===== config.mk =====
export PLATFORM = asap7
export DESIGN_NAME = fifo_wr_arbiter
export DESIGN_NICKNAME = d
export VERILOG_FILES = /design/src/rtl/fifo_wr_arbiter.sv
export SDC_FILE = /design/constraint.sdc
export NUM_CORES = 1
export LEC_CHECK = 0
export ABC_AREA = 1
export BUFFER_PORTS_ARGS = -buffer_cell BUFx2_ASAP7_75t_R
export CORE_MARGIN = 1
export CORE_UTILIZATION = 35
export CORNER = BC
export DETAILED_ROUTE_END_ITERATION = 10
export SYNTH_ARGS = -nofsm -noshare
export SYNTH_HDL_FRONTEND = slang
export SYNTH_SLANG_ARGS = --single-unit

===== constraint.sdc =====
# times in ps, capacitances in fF
create_clock -name clk -period 425 [get_ports clk]
set_input_delay 106.25 -clock clk [delete_from_list [all_inputs] [get_ports clk]]
set_output_delay 106.25 -clock clk [all_outputs]
set_load 1 [all_outputs]

===== src/rtl/fifo_wr_arbiter.sv =====
// fifo_wr_arbiter
//   Round-robin arbiter sharing one data-FIFO write port among NUM_REQ
//   requesters. A requester that wins with a non-last beat locks the port
//   (BURST) until its req_last beat is accepted.
//
// Ports
//   clk, reset        rising-edge clock, asynchronous active-high reset
//   req_valid/last    per-requester beat valid / last-of-burst
//   req_data          requester i at [i*DATA_W +: DATA_W]
//   req_ready         per-requester accept, combinational, one-hot or zero
//   fifo_afull        FIFO has at most one free entry; stalls all requesters
//   fifo_wr_en/data   registered write strobe/data, one cycle after accept
//   grant_id          current or most recent owner
//   busy              high while a burst holds the port
//   grant_cnt         (ARB_STATS_EN only) 16-bit saturating completed-burst
//                     counter per requester, requester i at [i*16 +: 16]
//
// Build option: define ARB_STATS_EN to add grant_cnt and its counters.

`ifdef ARB_STATS_EN
module fifo_wr_arbiter_sat_cnt (
  input  logic        clk,
  input  logic        rst,
  input  logic        inc,
  output logic [15:0] cnt
);
  logic [15:0] cnt_q, cnt_d;

  always_comb begin
    cnt_d = cnt_q;
    if (inc && cnt_q != 16'hFFFF) cnt_d = cnt_q + 16'd1;
  end

  always_ff @(posedge clk or posedge rst) begin
    if (rst) cnt_q <= '0;
    else     cnt_q <= cnt_d;
  end

  assign cnt = cnt_q;
endmodule
`endif

module fifo_wr_arbiter #(
  parameter  int NUM_REQ = 4,
  parameter  int DATA_W  = 8,
  localparam int ID_W    = $clog2(NUM_REQ)
) (
  input  logic                      clk,
  input  logic                      reset,
  input  logic [NUM_REQ-1:0]        req_valid,
  input  logic [NUM_REQ-1:0]        req_last,
  input  logic [NUM_REQ*DATA_W-1:0] req_data,
  output logic [NUM_REQ-1:0]        req_ready,
  input  logic                      fifo_afull,
  output logic                      fifo_wr_en,
  output logic [DATA_W-1:0]         fifo_wr_data,
  output logic [ID_W-1:0]           grant_id,
`ifdef ARB_STATS_EN
  output logic [NUM_REQ*16-1:0]     grant_cnt,
`endif
  output logic                      busy
);

  typedef enum logic {IDLE, BURST} state_t;

  state_t                           state_q, state_d;
  logic [ID_W-1:0]                  rr_ptr_q, rr_ptr_d;
  logic [ID_W-1:0]                  grant_id_q, grant_id_d;
  logic                             fifo_wr_en_q, fifo_wr_en_d;
  logic [DATA_W-1:0]                fifo_wr_data_q, fifo_wr_data_d;

  logic [NUM_REQ-1:0][DATA_W-1:0]   data_arr;
  logic [ID_W-1:0]                  winner;
  logic                             win_vld;
  logic [ID_W:0]                    scan_idx;
  logic [ID_W-1:0]                  sel;
  logic                             sel_last;
  logic                             accept;

  assign data_arr = req_data;

  function automatic logic [ID_W-1:0] wrap_inc(input logic [ID_W-1:0] x);
    return (x == ID_W'(NUM_REQ - 1)) ? '0 : x + ID_W'(1);
  endfunction

  // Round-robin scan starting at rr_ptr; the extra index bit lets the sum
  // wrap correctly when NUM_REQ is not a power of two.
  always_comb begin
    winner   = '0;
    win_vld  = 1'b0;
    scan_idx = '0;
    for (int k = 0; k < NUM_REQ; k++) begin
      scan_idx = {1'b0, rr_ptr_q} + (ID_W+1)'(k);
      if (scan_idx >= (ID_W+1)'(NUM_REQ)) scan_idx = scan_idx - (ID_W+1)'(NUM_REQ);
      if (!win_vld && req_valid[scan_idx[ID_W-1:0]]) begin
        winner  = scan_idx[ID_W-1:0];
        win_vld = 1'b1;
      end
    end
  end

  // Reset gates ready directly: state is already IDLE during reset but the
  // scan would still pick a winner from live req_valid.
  always_comb begin
    req_ready = '0;
    if (!reset && !fifo_afull) begin
      if (state_q == IDLE) begin
        if (win_vld) req_ready[winner] = 1'b1;
      end else begin
        req_ready[grant_id_q] = 1'b1;
      end
    end
  end

  assign sel      = (state_q == IDLE) ? winner : grant_id_q;
  assign sel_last = req_last[sel];
  assign accept   = |(req_valid & req_ready);

  always_comb begin
    state_d        = state_q;
    rr_ptr_d       = rr_ptr_q;
    grant_id_d     = grant_id_q;
    fifo_wr_en_d   = accept;
    fifo_wr_data_d = fifo_wr_data_q;
    if (accept) begin
      fifo_wr_data_d = data_arr[sel];
      unique case (state_q)
        IDLE: begin
          grant_id_d = winner;
          if (sel_last) rr_ptr_d = wrap_inc(winner);
          else          state_d  = BURST;
        end
        BURST: begin
          // Owner dropping valid mid-burst simply stalls here; no timeout.
          if (sel_last) begin
            state_d  = IDLE;
            rr_ptr_d = wrap_inc(grant_id_q);
          end
        end
        default: ;
      endcase
    end
  end

  always_ff @(posedge clk or posedge reset) begin
    if (reset) begin
      state_q        <= IDLE;
      rr_ptr_q       <= '0;
      grant_id_q     <= '0;
      fifo_wr_en_q   <= 1'b0;
      fifo_wr_data_q <= '0;
    end else begin
      state_q        <= state_d;
      rr_ptr_q       <= rr_ptr_d;
      grant_id_q     <= grant_id_d;
      fifo_wr_en_q   <= fifo_wr_en_d;
      fifo_wr_data_q <= fifo_wr_data_d;
    end
  end

  assign fifo_wr_en   = fifo_wr_en_q;
  assign fifo_wr_data = fifo_wr_data_q;
  assign grant_id     = grant_id_q;
  assign busy         = (state_q == BURST);

`ifdef ARB_STATS_EN
  logic [NUM_REQ-1:0]       burst_done;
  logic [NUM_REQ-1:0][15:0] cnt_arr;

  always_comb begin
    burst_done = '0;
    if (accept && sel_last) burst_done[sel] = 1'b1;
  end

  for (genvar i = 0; i < NUM_REQ; i++) begin : g_cnt
    fifo_wr_arbiter_sat_cnt u_cnt (
      .clk (clk),
      .rst (reset),
      .inc (burst_done[i]),
      .cnt (cnt_arr[i])
    );
  end

  assign grant_cnt = cnt_arr;
`endif

endmodule


======== Word level (Yosys, flattened, before mapping) ========
Index checks and enable logic that the tools add are counted.
word-level totals
  register bits ........................... 14
  bits in latches ......................... 0
  memory bits (writable) .................. 0
  memory bits (read-only) ................. 0
  input bits .............................. 43
  output and inout port bits .............. 16
  logic and storage cells ................. 84
  memories kept ........................... 0
operators by class
  $add $sub $neg .......................... 9
  multiply operators ...................... 0
  divide/modulo/power cells ............... 0
  magnitude comparators ................... 13
  eq/ne operators ......................... 4
  shift operators ......................... 0
  multiplexer cells ....................... 38
  bitwise operators ....................... 2
  reduce and logical (&&, ||, !) cells .... 13
operator list
  kind                                                         count
  2-to-1 mux 2 bit                                             13
  less-than comparator 2 x 3 -> 1 bit (second input constant)  7
  binary-select mux 8 bit (select 2 bit)                       1
  2-to-1 mux 1 bit                                             12
  2-to-1 mux 4 bit                                             3
  binary-select mux 1 bit (select 2 bit)                       5
  >= comparator 3 bit (second input constant)                  3
  2-to-1 mux 8 bit                                             1
  subtractor 2 x 1 -> 2 bit (second input constant)            4
  adder 2 x 2 -> 3 bit (second input constant)                 2
  logical AND 1 bit                                            6
  logical NOT 1 bit                                            5
  adder 2 x 1 -> 2 bit (second input constant)                 2
  AND 4 bit                                                    1
  demux 1 bit (select 2 bit)                                   2
  equality test 2 bit (second input constant)                  2
  >= comparator 2 x 1 -> 1 bit (second input constant)         2
  one-hot mux 2 bit (2 select lines)                           1
  OR reduction 4 bit                                           1
  adder 2 x 1 -> 3 bit (second input constant)                 1
  >= comparator 2 x 3 -> 1 bit (second input constant)         1
  AND reduction 3 bit                                          1
  inequality test 2 x 1 -> 1 bit (second input constant)       1
  inequality test 2 bit (second input constant)                1
  NOT 1 bit                                                    1

======== Longest topological paths before layout ========
Gate-level depths: netlist of run 1.
  depth in word-level cells ............... 24
  gate-level depth with buffers ........... 17
  mapped depth without buffers ............ 16

======== Worst setup path before layout of run 1 ========
Ideal clock, no wire load.
  kind .................................... input to output
  start ................................... input req_valid[2]
  end ..................................... output req_ready[3]
  arrival ................................. 249.9 ps
  required time ........................... 318.8 ps
  setup slack ............................. 68.9 ps
  stages on the path ...................... 11
  path buffers ............................ 0
  cells stage by stage .................... INVx1 > NOR2x1 > NOR2x1 > NAND2x1 > NAND2x1 > NAND2x1 > OAI21x1 > NOR2x2 > INVx2 > AOI21x1 > NOR2x1
on the way
  cells in the longest elaborated chain, start to end .. 19
  elaborated cells on any way between the ends .. 30
  those cells by class .................... order compare (2); mux (21); reduce/logical (7)
RTL lines
  item                                                                                                              RTL line  source
  start, declared                                                                                                   50        input logic [NUM_REQ-1:0] req_valid,
  binary-select mux 1 bit (select 2 bit)                                                                            95        if (!win_vld && req_valid[scan_idx[ID_W-1:0]]) begin
  2-to-1 mux 1 bit (not written as such)                                                                            95
  2-to-1 mux 1 bit                                                                                                  95
  logical NOT 1 bit                                                                                                 95
  logical AND 1 bit                                                                                                 95
  2-to-1 mux 1 bit                                                                                                  95
  logical NOT 1 bit                                                                                                 95
  logical AND 1 bit                                                                                                 95
  [3 not listed]                                                                                                    -
  2-to-1 mux 2 bit                                                                                                  95
  less-than comparator 2 x 3 -> 1 bit (not written as such) / >= comparator 2 x 1 -> 1 bit (equally long branches)  108       if (win_vld) req_ready[winner] = 1'b1;
  logical AND 1 bit (not written as such)                                                                           108
  2-to-1 mux 1 bit (not written as such)                                                                            108
  demux 1 bit (select 2 bit)                                                                                        108
  2-to-1 mux 4 bit *                                                                                                108
  2-to-1 mux 4 bit *                                                                                                107       if (state_q == IDLE) begin
  2-to-1 mux 4 bit *                                                                                                106       if (!reset && !fifo_afull) begin
  end, declared                                                                                                     53        output logic [NUM_REQ-1:0] req_ready,
Mark *: on every way between the ends. The rest lies on a longest branch, timed or not. The select of a mux whose other input is x is not followed.

======== Worst setup path in the final report of run 1 ========
  start ................................... register rr_ptr_q[0]
  end ..................................... output req_ready[3]
on the way
  cells in the longest elaborated chain, start to end .. 21
  elaborated cells on any way between the ends .. 45
  those cells by class .................... add/sub (7); order compare (6); mux (25); reduce/logical (7)
RTL lines
  item                                                           RTL line  source
  start, declared                                                67        logic [ID_W-1:0] rr_ptr_q, rr_ptr_d;
  start signal, assigned                                         154       rr_ptr_q <= rr_ptr_d;
  branches (longest 18 deep; another with adder 2 x 1 -> 3 bit)  -
  2-to-1 mux 4 bit *                                             108
  2-to-1 mux 4 bit *                                             107
  2-to-1 mux 4 bit *                                             106
Every way passes the cells marked *. The select of a mux whose other input is x is not followed.

==> results.ini, run 1 <==
[status]
status = completed

[clock_network]
htreeDepth = 1
post-cts-setup-buffer-count = 0
clk_pin_slew_ps = 18
clockBufferDepth = 2
cts_tree = done
cts_made_buffers = 3
hold_buffers = 0
numClockSinks = 14
cts_resized = 0
clk_latency_ps = 31
cts_root_buffer = BUFx2

[detailed_routing]
viasPerCell = 5.712
drt_iter0_drc = 32
drc_errors = 0
dr_wl_m4_um = 37
first_pass_iters = 2
detail-route-antenna-nets = 0
wl_m2_um = 264
wl_per_cell_um = 1.535
wl_um = 597
vias = 2222
wl_m3_um = 272

[setup_path]
critPathRequiredTime_ps = 319
path_max_fanout = 10
cp-start-kind = flip-flop
crit_type = flip-flop to output pin
worst_ep_arrival_time_ps = 303
cp-end-kind = output pin

[power]
power.density_nw_per_um2 = 22220
ir_drop_uv = 4377
power.switching_w = 0.0004743
clock_power_share_pct = 4.5
internal_power_w = 0.0003143
seqPwrFrac_pct = 14.6
pwr-share-comb_pct = 80.9
leakage_nw = 18.83
netSwitchingFraction_pct = 60.14

[place]
dp_hpwl_um = 528.7
place.gp.congestion = 0.5631
port_buffers = 58

[synthesis]
synth_seq_area_share_pct = 18.25
synthTopCellsByArea = DFFASRHQNx1 (18%), OAI21x1 (17%), NAND2x1 (13%)
avgSynthCellArea_um2 = 0.1145
syn_inst = 254
yosysTopAreaCell = DFFASRHQNx1
syn_area_um2 = 29.09
synth_cell_type_count = 24
yosys_warnings = 1
synth_top_area_share_pct = 18.25
ys_ff_latch = 14

[worst_hold_path]
worstHoldPathType = flip-flop to flip-flop

[layout]
areaGrowthSynthToFinish_pct = 22.01
fin_util_pct = 43.90
layout-drive-gt1-share_pct = 29.41
nets = 367
n_fill_cell = 502
antenna_cells = 0

[sta]
slew_headroom_pct = 71.34
tightest_slew_ps = 91.73
finClkSkew_ps = 2.120
max_freq_ghz = 2.443
period_minus_slack_ps = 409.4
tns_ps = 0
slew_violations = 0
rsz0062_at_grt = false
finalCritPeriodShare_pct = 96.33
setup_viol = 0
hold_viol = 0

[floorplanning]
die_h_um = 11.12
initial_core_util_pct = 35.98
die-area_um2 = 123.6
boundaryPins = 59
core-area_um2 = 80.83
row_count = 33
fp.dieW_um = 11.12

[run]
maxCapViolations = 0

[global_routing]
grt_pass1_vias = 2220
grt_pass1_wl_um = 1007
grt_max_degree = 21
grt-ovfl-total = 0
grtUsageTotal_pct = 6.195

[layout by cell type (no fill, tap or decap), types with 3 or more instances in the layout]
master and instances:
NOR2x1 43, BUFx3 3, BUFx2 61, NAND3x1 6, AND2x2 3, NOR2x2 3
NAND2x1 44, OAI22x1 8, AOI21x1 17, INVx1 31, NOR3x1 4, INVx2 5
OAI21x1 43, TIEHIx1 14, NAND2x2 13, DFFASRHQNx1 14
[cells by family after synthesis]
group	synth area share, %
xor gates and xnor gates	0.6015
and+or+nand+nor	40.60
AOI/OAI and AO/OA	29.82
other	0.1504
buffers and inverters	10.58
DFF	18.25
[worst max-delay path, cell delays in order, from the launching register on]
cell and delay, ps:
DFFASRHQNx1 68, BUFx3 34, NAND2x1 16, NAND2x1 13, NAND2x2 14, INVx2 6
OAI21x1 21, INVx2 11, OAI21x1 25, NOR2x2 16, AOI21x1 16, NOR2x1 9
BUFx2 16
[sequential cells by signal (all words and copies together), names as in the netlist]
name	flops
fifo_wr_data	8
fifo_wr_en	1
busy	1
rr_ptr_q	2
grant_id	2
[cell type report]
class / count / area (µm²) / area share (%)
Tap cell: 66 / 1.925 / 5.423
Inverter: 38 / 1.808 / 5.094
Sequential cell: 14 / 5.307 / 14.95
Timing Repair Buffer: 63 / 4.782 / 13.48
Multi-Input combinational cell: 190 / 20.66 / 58.22
Tie cell: 14 / 0.6124 / 1.726
Clock buffer: 4 / 0.3937 / 1.109
[per-stage QoR]
step | instances | area [µm²] | hold WS, ps | worst slack [ps] | power (W)
floorplan | 267 | 29.66 | 36.84 | 68.87 | 0.0006880
global placement | 385 | 35.09 | 37.93 | 22.81 | 0.0007573
detailed placement | 385 | 35.09 | 38.42 | 19.66 | 0.0007602
CTS | 389 | 35.49 | 38.42 | 15.14 | 0.0007962
global route | 389 | 35.49 | 39.18 | 3.063 | 0.0008258
finish | 389 | 35.49 | 38.15 | 15.60 | 0.0007886
[synthesized netlist by cell type]
master        n
NOR2x2        3
OAI21x1      43
BUFx3         4
OA21x2        2
INVx1        31
XOR2x1        1
DFFASRHQNx1  14
NAND2x2      13
NAND3x1       6
TIEHIx1       1
AOI21x1      17
INVx2         5
BUFx12f       1
OAI22x1       8
NOR2x1       43
BUFx2         3
INVx4         1
AO21x1        2
BUFx6f        3
NOR3x1        4
NAND2x1      44
AO22x1        1
INVx3         1
AND2x2        3
[power by group through the flow]
stage	Sequential (W)	Combinational, W	Clock, W
floorplan	0.0000998	0.000588	0
global placement	0.000117	0.000640	0
detailed placement	0.000117	0.000643	0
CTS	0.000115	0.000644	0.0000364
global route	0.000117	0.000671	0.0000378
finish	0.000115	0.000638	0.0000358
[worst paths after layout]
check	end	slack, ps	startpoint	depth (start not counted)
setup reg to reg	fifo_wr_data[4]	80	rr_ptr_q[0]	16
hold / removal	fifo_wr_data[2]	38	fifo_wr_data[2]	1
max in group asynchronous	fifo_wr_data[4]	314	reset	2
min in group asynchronous	rr_ptr_q[1]	92	reset	2
hold reg to reg	fifo_wr_data[2]	38	fifo_wr_data[2]	1
setup / recovery	req_ready[3]	16	rr_ptr_q[0]	12
[metal layers]
layer	GRT usage, %	vias to the layer above	share of wire [%]
M2	15.57	1157	44
M6	0	0	0
M3	11.67	105	46
M5	1.628	0	3.7
M1	-	927	-
M7	0	-	0
M4	1.241	33	6.2
(Power assumes the default switching activity.)
==> run 2, diff against run 1 <==
--- a/config.mk
+++ b/config.mk
@@ -9,3 +9,2 @@
 export BUFFER_PORTS_ARGS = -buffer_cell BUFx2_ASAP7_75t_R
-export CORE_MARGIN = 1
 export CORE_UTILIZATION = 35
==> constraint.sdc (replaced) <==
# times in ps, capacitances in fF
create_clock -name clk -period 380 [get_ports clk]
set_input_delay 95 -clock clk [delete_from_list [all_inputs] [get_ports clk]]
set_output_delay 95 -clock clk [all_outputs]
set_load 0.5 [all_outputs]
==> run 2 against run 1 <==
Against the previous run: highest routed layer unchanged; sequential power increased by 9.6%; clock power increased by 13%; via count increased by 0.72%; sequential share of layout area decreased by 0.46 points; cell count increased by 2.8%; count of clock-buffer cells in the layout unchanged; largest power group unchanged; critical endpoint unchanged; critical path depth unchanged.
==> results.ini, run 2 (synthesis gave the netlist of run 1 again) <==
[detailed_routing]
drc_errors = 0
wl_um = 593
viasPerCell = 5.595
dr_wl_m4_um = 43
wl_m2_um = 254
detail-route-antenna-nets = 0
wl_m3_um = 267
drt_iter0_drc = 52
wl_per_cell_um = 1.483
vias = 2238
first_pass_iters = 3

[floorplanning]
die_h_um = 11.12
core-area_um2 = 80.83
row_count = 33
fp.dieW_um = 11.12
boundaryPins = 59
initial_core_util_pct = 35.98
die-area_um2 = 123.6

[setup_path]
r2r-start = rr_ptr_q[0]
worst_ep_arrival_time_ps = 275
setup.worst_path.start = rr_ptr_q[0]
cp-end-kind = output pin
crit_type = flip-flop to output pin
critPathRequiredTime_ps = 285
path_max_fanout = 4
cp-start-kind = flip-flop

[run]
maxCapViolations = 0

[sta]
slew_violations = 0
timing.hold.ws_ps = 38.02
tightest_slew_ps = 86.30
finClkSkew_ps = 2.141
finalCritPeriodShare_pct = 97.33
slew_headroom_pct = 73.03
period_minus_slack_ps = 369.9
tns_ps = 0
hold_viol = 0
rsz0062_at_grt = false
setup_viol = 0
max_freq_ghz = 2.704

[worst_hold_path]
worstHoldPathType = flip-flop to flip-flop
min_from = fifo_wr_data[5]

[clock_network]
clk_latency_ps = 31
htreeDepth = 1
cts_tree = done
cts_root_buffer = BUFx2
clockBufferDepth = 2
clk_pin_slew_ps = 19
cts_made_buffers = 3
numClockSinks = 14
hold_buffers = 0

[place]
place_inst = 392
dp_hpwl_um = 522.6
port_buffers = 58
place.gp.congestion = 0.5607

[layout]
layout-drive-gt1-share_pct = 32.63
areaGrowthSynthToFinish_pct = 25.87
antenna_cells = 0
largest_reg_flops = 8
final_cell_mix = BUFx2 (61), NOR2x1 (43), OAI21x1 (43), NAND2x1 (42), INVx1 (30)
final_common_cell = BUFx2
fin_cells = 400
fin_util_pct = 45.29
nets = 378

[global_routing]
grtUsageTotal_pct = 6.062
grt_max_degree = 20
grt_pass1_vias = 2191
grt-ovfl-total = 0
grt_pass1_wl_um = 979

[power]
ir_drop_uv = 5637
power.density_nw_per_um2 = 25170
leakage_nw = 19.80
p_total_w = 0.0009214

[status]
status = completed

run 2: power by group:
group	switching [W]	internal, W
Combinational	0.000485	0.000271
Sequential	0.0000333	0.0000926
Clock	0.0000179	0.0000224
Total	0.000536	0.000386
run 2: area by class of cell:
cell class,count,area (µm²)
tap,66,1.925
clock buffer,4,0.3937
timing repair buffer,74,5.774
multi-input combinational,190,20.78
tie,14,0.6124
inverter,38,1.823
sequential,14,5.307
fill,448,44.22
run 2: path summary, 6_finish.rpt:
kind                                        end  slack, ps  depth (start not counted)
worst max-delay path               req_ready[3]         10                         12
worst min-delay path            fifo_wr_data[5]         38                          1
worst max register to register  fifo_wr_data[1]         51                         15
worst min register to register  fifo_wr_data[5]         38                          1
max in group asynchronous                  busy        281                          2
min in group asynchronous           rr_ptr_q[1]         82                          2
run 2: worst max-delay path, stage by stage (launching register included):
cell and delay, ps:
DFFASRHQNx1 58, BUFx3 20, XOR2x1 27, INVx3 15, NAND2x2 17, NAND2x1 11, NAND2x1 12, OAI21x1 15
NOR2x2 16, INVx2 11, AOI21x1 15, NOR2x1 9, BUFx2 16
run 2: routing by layer:
layer / part of all wire [%] / global-route usage (%)
M7: 0 / 0
M5: 4.6 / 1.866
M4: 7.3 / 1.764
M6: 0 / 0
M3: 45 / 11.20
M2: 43 / 14.76
run 2: timing repair:
action	4_1_cts	5_1_grt
setup endpoints to repair	0	3
setup buffers	0	4
resized for setup	0	4
run 2: metrics by stage:
stage	area [µm²]	setup WS, ps
after floorplan	29.66	48.24
after global placement	35.71	7.833
after detailed placement	35.71	4.998
after CTS	36.10	1.232
after global routing	36.61	0.6378
final	36.61	10.14
==> run 3, diff against run 2 <==
CTS_CLUSTER_SIZE = 30   (was not set)
PLACE_DENSITY_LB_ADDON = 0.08   (was not set)
RECOVER_POWER = 100   (was not set)
==> run 3 against run 2 <==
Against the previous run: setup slack got worse by 1.5 ps; sequential power barely moved; register-to-register slack got worse by 28 ps; fmax fell by 0.40%; die area did not move; sequential share of layout area rose by 0.12 points; power fell by 0.16%; critical path depth did not move; routed wire length rose by 6.6%; final area fell by 0.80%; utilization fell by 0.36 points.
==> results.ini, run 3 (synthesis gave the netlist of run 1 again) <==
[status]
status = completed

[setup_path]
cp_common_cell = NAND2x1
crit_path_top_delay_cell = AO21x1
cp_slowest_stage_delay_ps = 27
path_cells = BUFx2, INVx1, NAND2x1, NAND2x1, NAND2x1, NOR2x1, AO21x1, NOR2x2, INVx2, AOI21x1, NOR2x1, BUFx2
cp-start-kind = primary input
cp-end-kind = output pin
crit_type = primary input to output pin
worst_ep_arrival_time_ps = 276
path_max_fanout = 4
crit_family = simple AND/OR/NAND/NOR gates
critPathRequiredTime_ps = 285
critPathBufInv = 4

[sta]
setup_viol = 0
slew_violations = 0
max_freq_ghz = 2.693
slew_headroom_pct = 67.30
finalCritPeriodShare_pct = 97.72
tightest_slew_ps = 104.7
period_minus_slack_ps = 371.3
rsz0062_at_grt = false
hold_viol = 0
finClkSkew_ps = 2.103
tns_ps = 0

[detailed_routing]
wl_um = 632
detail-route-antenna-nets = 0
first_pass_iters = 2
vias = 2260
drc_errors = 0
wl_per_cell_um = 1.588
viasPerCell = 5.678
drt_iter0_drc = 27

[clock_network]
hold_buffers = 0
numClockSinks = 14
cts_tree = done
post-cts-setup-buffer-count = 0
clk_pin_slew_ps = 19
clk_latency_ps = 31
cts_root_buffer = BUFx2
clockBufferDepth = 2
htreeDepth = 1
cts_made_buffers = 3
cts_resized = 0

[floorplanning]
die_h_um = 11.12
boundaryPins = 59
fp.dieW_um = 11.12
initial_core_util_pct = 35.98
core-area_um2 = 80.83
die-area_um2 = 123.6
row_count = 33

[global_routing]
grtUsageTotal_pct = 6.508
m4_usage_pct = 1.960
grt-ovfl-total = 0
grt_use_m3_pct = 11.85
grt_max_degree = 18
grt_pass1_wl_um = 1049
grt_pass1_vias = 2306
m2_usage_pct = 16.10
grt-busiest-layer = M2

[power]
internal_power_w = 0.0003847
power.density_nw_per_um2 = 25330
p_total_w = 0.0009200
power.switching_w = 0.0005352
netSwitchingFraction_pct = 58.18
seqPwrFrac_pct = 13.3
leakage_nw = 19.58
clock_power_share_pct = 4.4
pwr-share-comb_pct = 82.2
ir_drop_uv = 5618

[layout]
areaGrowthSynthToFinish_pct = 24.86
layout-drive-gt1-share_pct = 30.72
antenna_cells = 0
largest_reg_flops = 8
nets = 376
final_common_cell = BUFx2
final_cell_mix = BUFx2 (64), NAND2x1 (44), NOR2x1 (43), OAI21x1 (43), INVx1 (33)

[place]
place.gp.congestion = 0.5306
dp_hpwl_um = 543.4
port_buffers = 58

[run]
maxCapViolations = 0

[worst_hold_path]
worstHoldPathType = flip-flop to flip-flop

## run 3: cell types whose count changed in the layout (fill, tap and decap cells not counted), sizes merged
cell and delta:
BUF -2
## run 3: per-layer routing
metal	vias up	wire length, µm
M1	943	-
M3	99	275
M6	0	0
M4	32	49
M2	1186	279
M7	-	0
M5	0	28
## run 3: final timing paths
check                                     start               to  slack (ps)  cells past startpoint
worst min-delay path            fifo_wr_data[4]  fifo_wr_data[4]          38                      1
worst min register to register  fifo_wr_data[4]  fifo_wr_data[4]          38                      1
max in group asynchronous                 reset       fifo_wr_en         278                      2
worst max register to register      rr_ptr_q[0]  fifo_wr_data[6]          23                     17
worst max-delay path               req_valid[0]     req_ready[3]           9                     12
min in group asynchronous                 reset      grant_id[1]          82                      2
## run 3: power groups by stage
stage                      clock, W  sequential [W]  combinational, W
final                     0.0000409        0.000123          0.000756
after global routing      0.0000426        0.000125          0.000797
after CTS                 0.0000413        0.000124          0.000764
after detailed placement          0        0.000125          0.000763
after global placement            0        0.000125          0.000765
after floorplan                   0        0.000112          0.000653
## run 3: final cells by class
| type | count | area (µm²) |
|---|---|---|
| tie | 14 | 0.6124 |
| inverter | 38 | 1.779 |
| fill | 461 | 44.51 |
| tap | 66 | 1.925 |
| clock buffer | 4 | 0.3937 |
| multi-input combinational | 190 | 20.66 |
| sequential | 14 | 5.307 |
| timing repair buffer | 72 | 5.642 |
## run 3: per-stage QoR
| step | util, % | hold WS [ps] | cell area [µm²] | instances | setup slack, ps |
|---|---|---|---|---|---|
| after floorplan | - | 36.84 | 29.66 | 267 | 48.24 |
| after global placement | 44.61 | 38.06 | 36.06 | 394 | 8.313 |
| after detailed placement | 44.61 | 38.03 | 36.06 | 394 | 9.350 |
| after CTS | 45.09 | 38.08 | 36.45 | 398 | 9.117 |
| after global routing | 44.93 | 39.14 | 36.32 | 398 | 0.07871 |
| final | 44.93 | 37.70 | 36.32 | 398 | 8.660 |
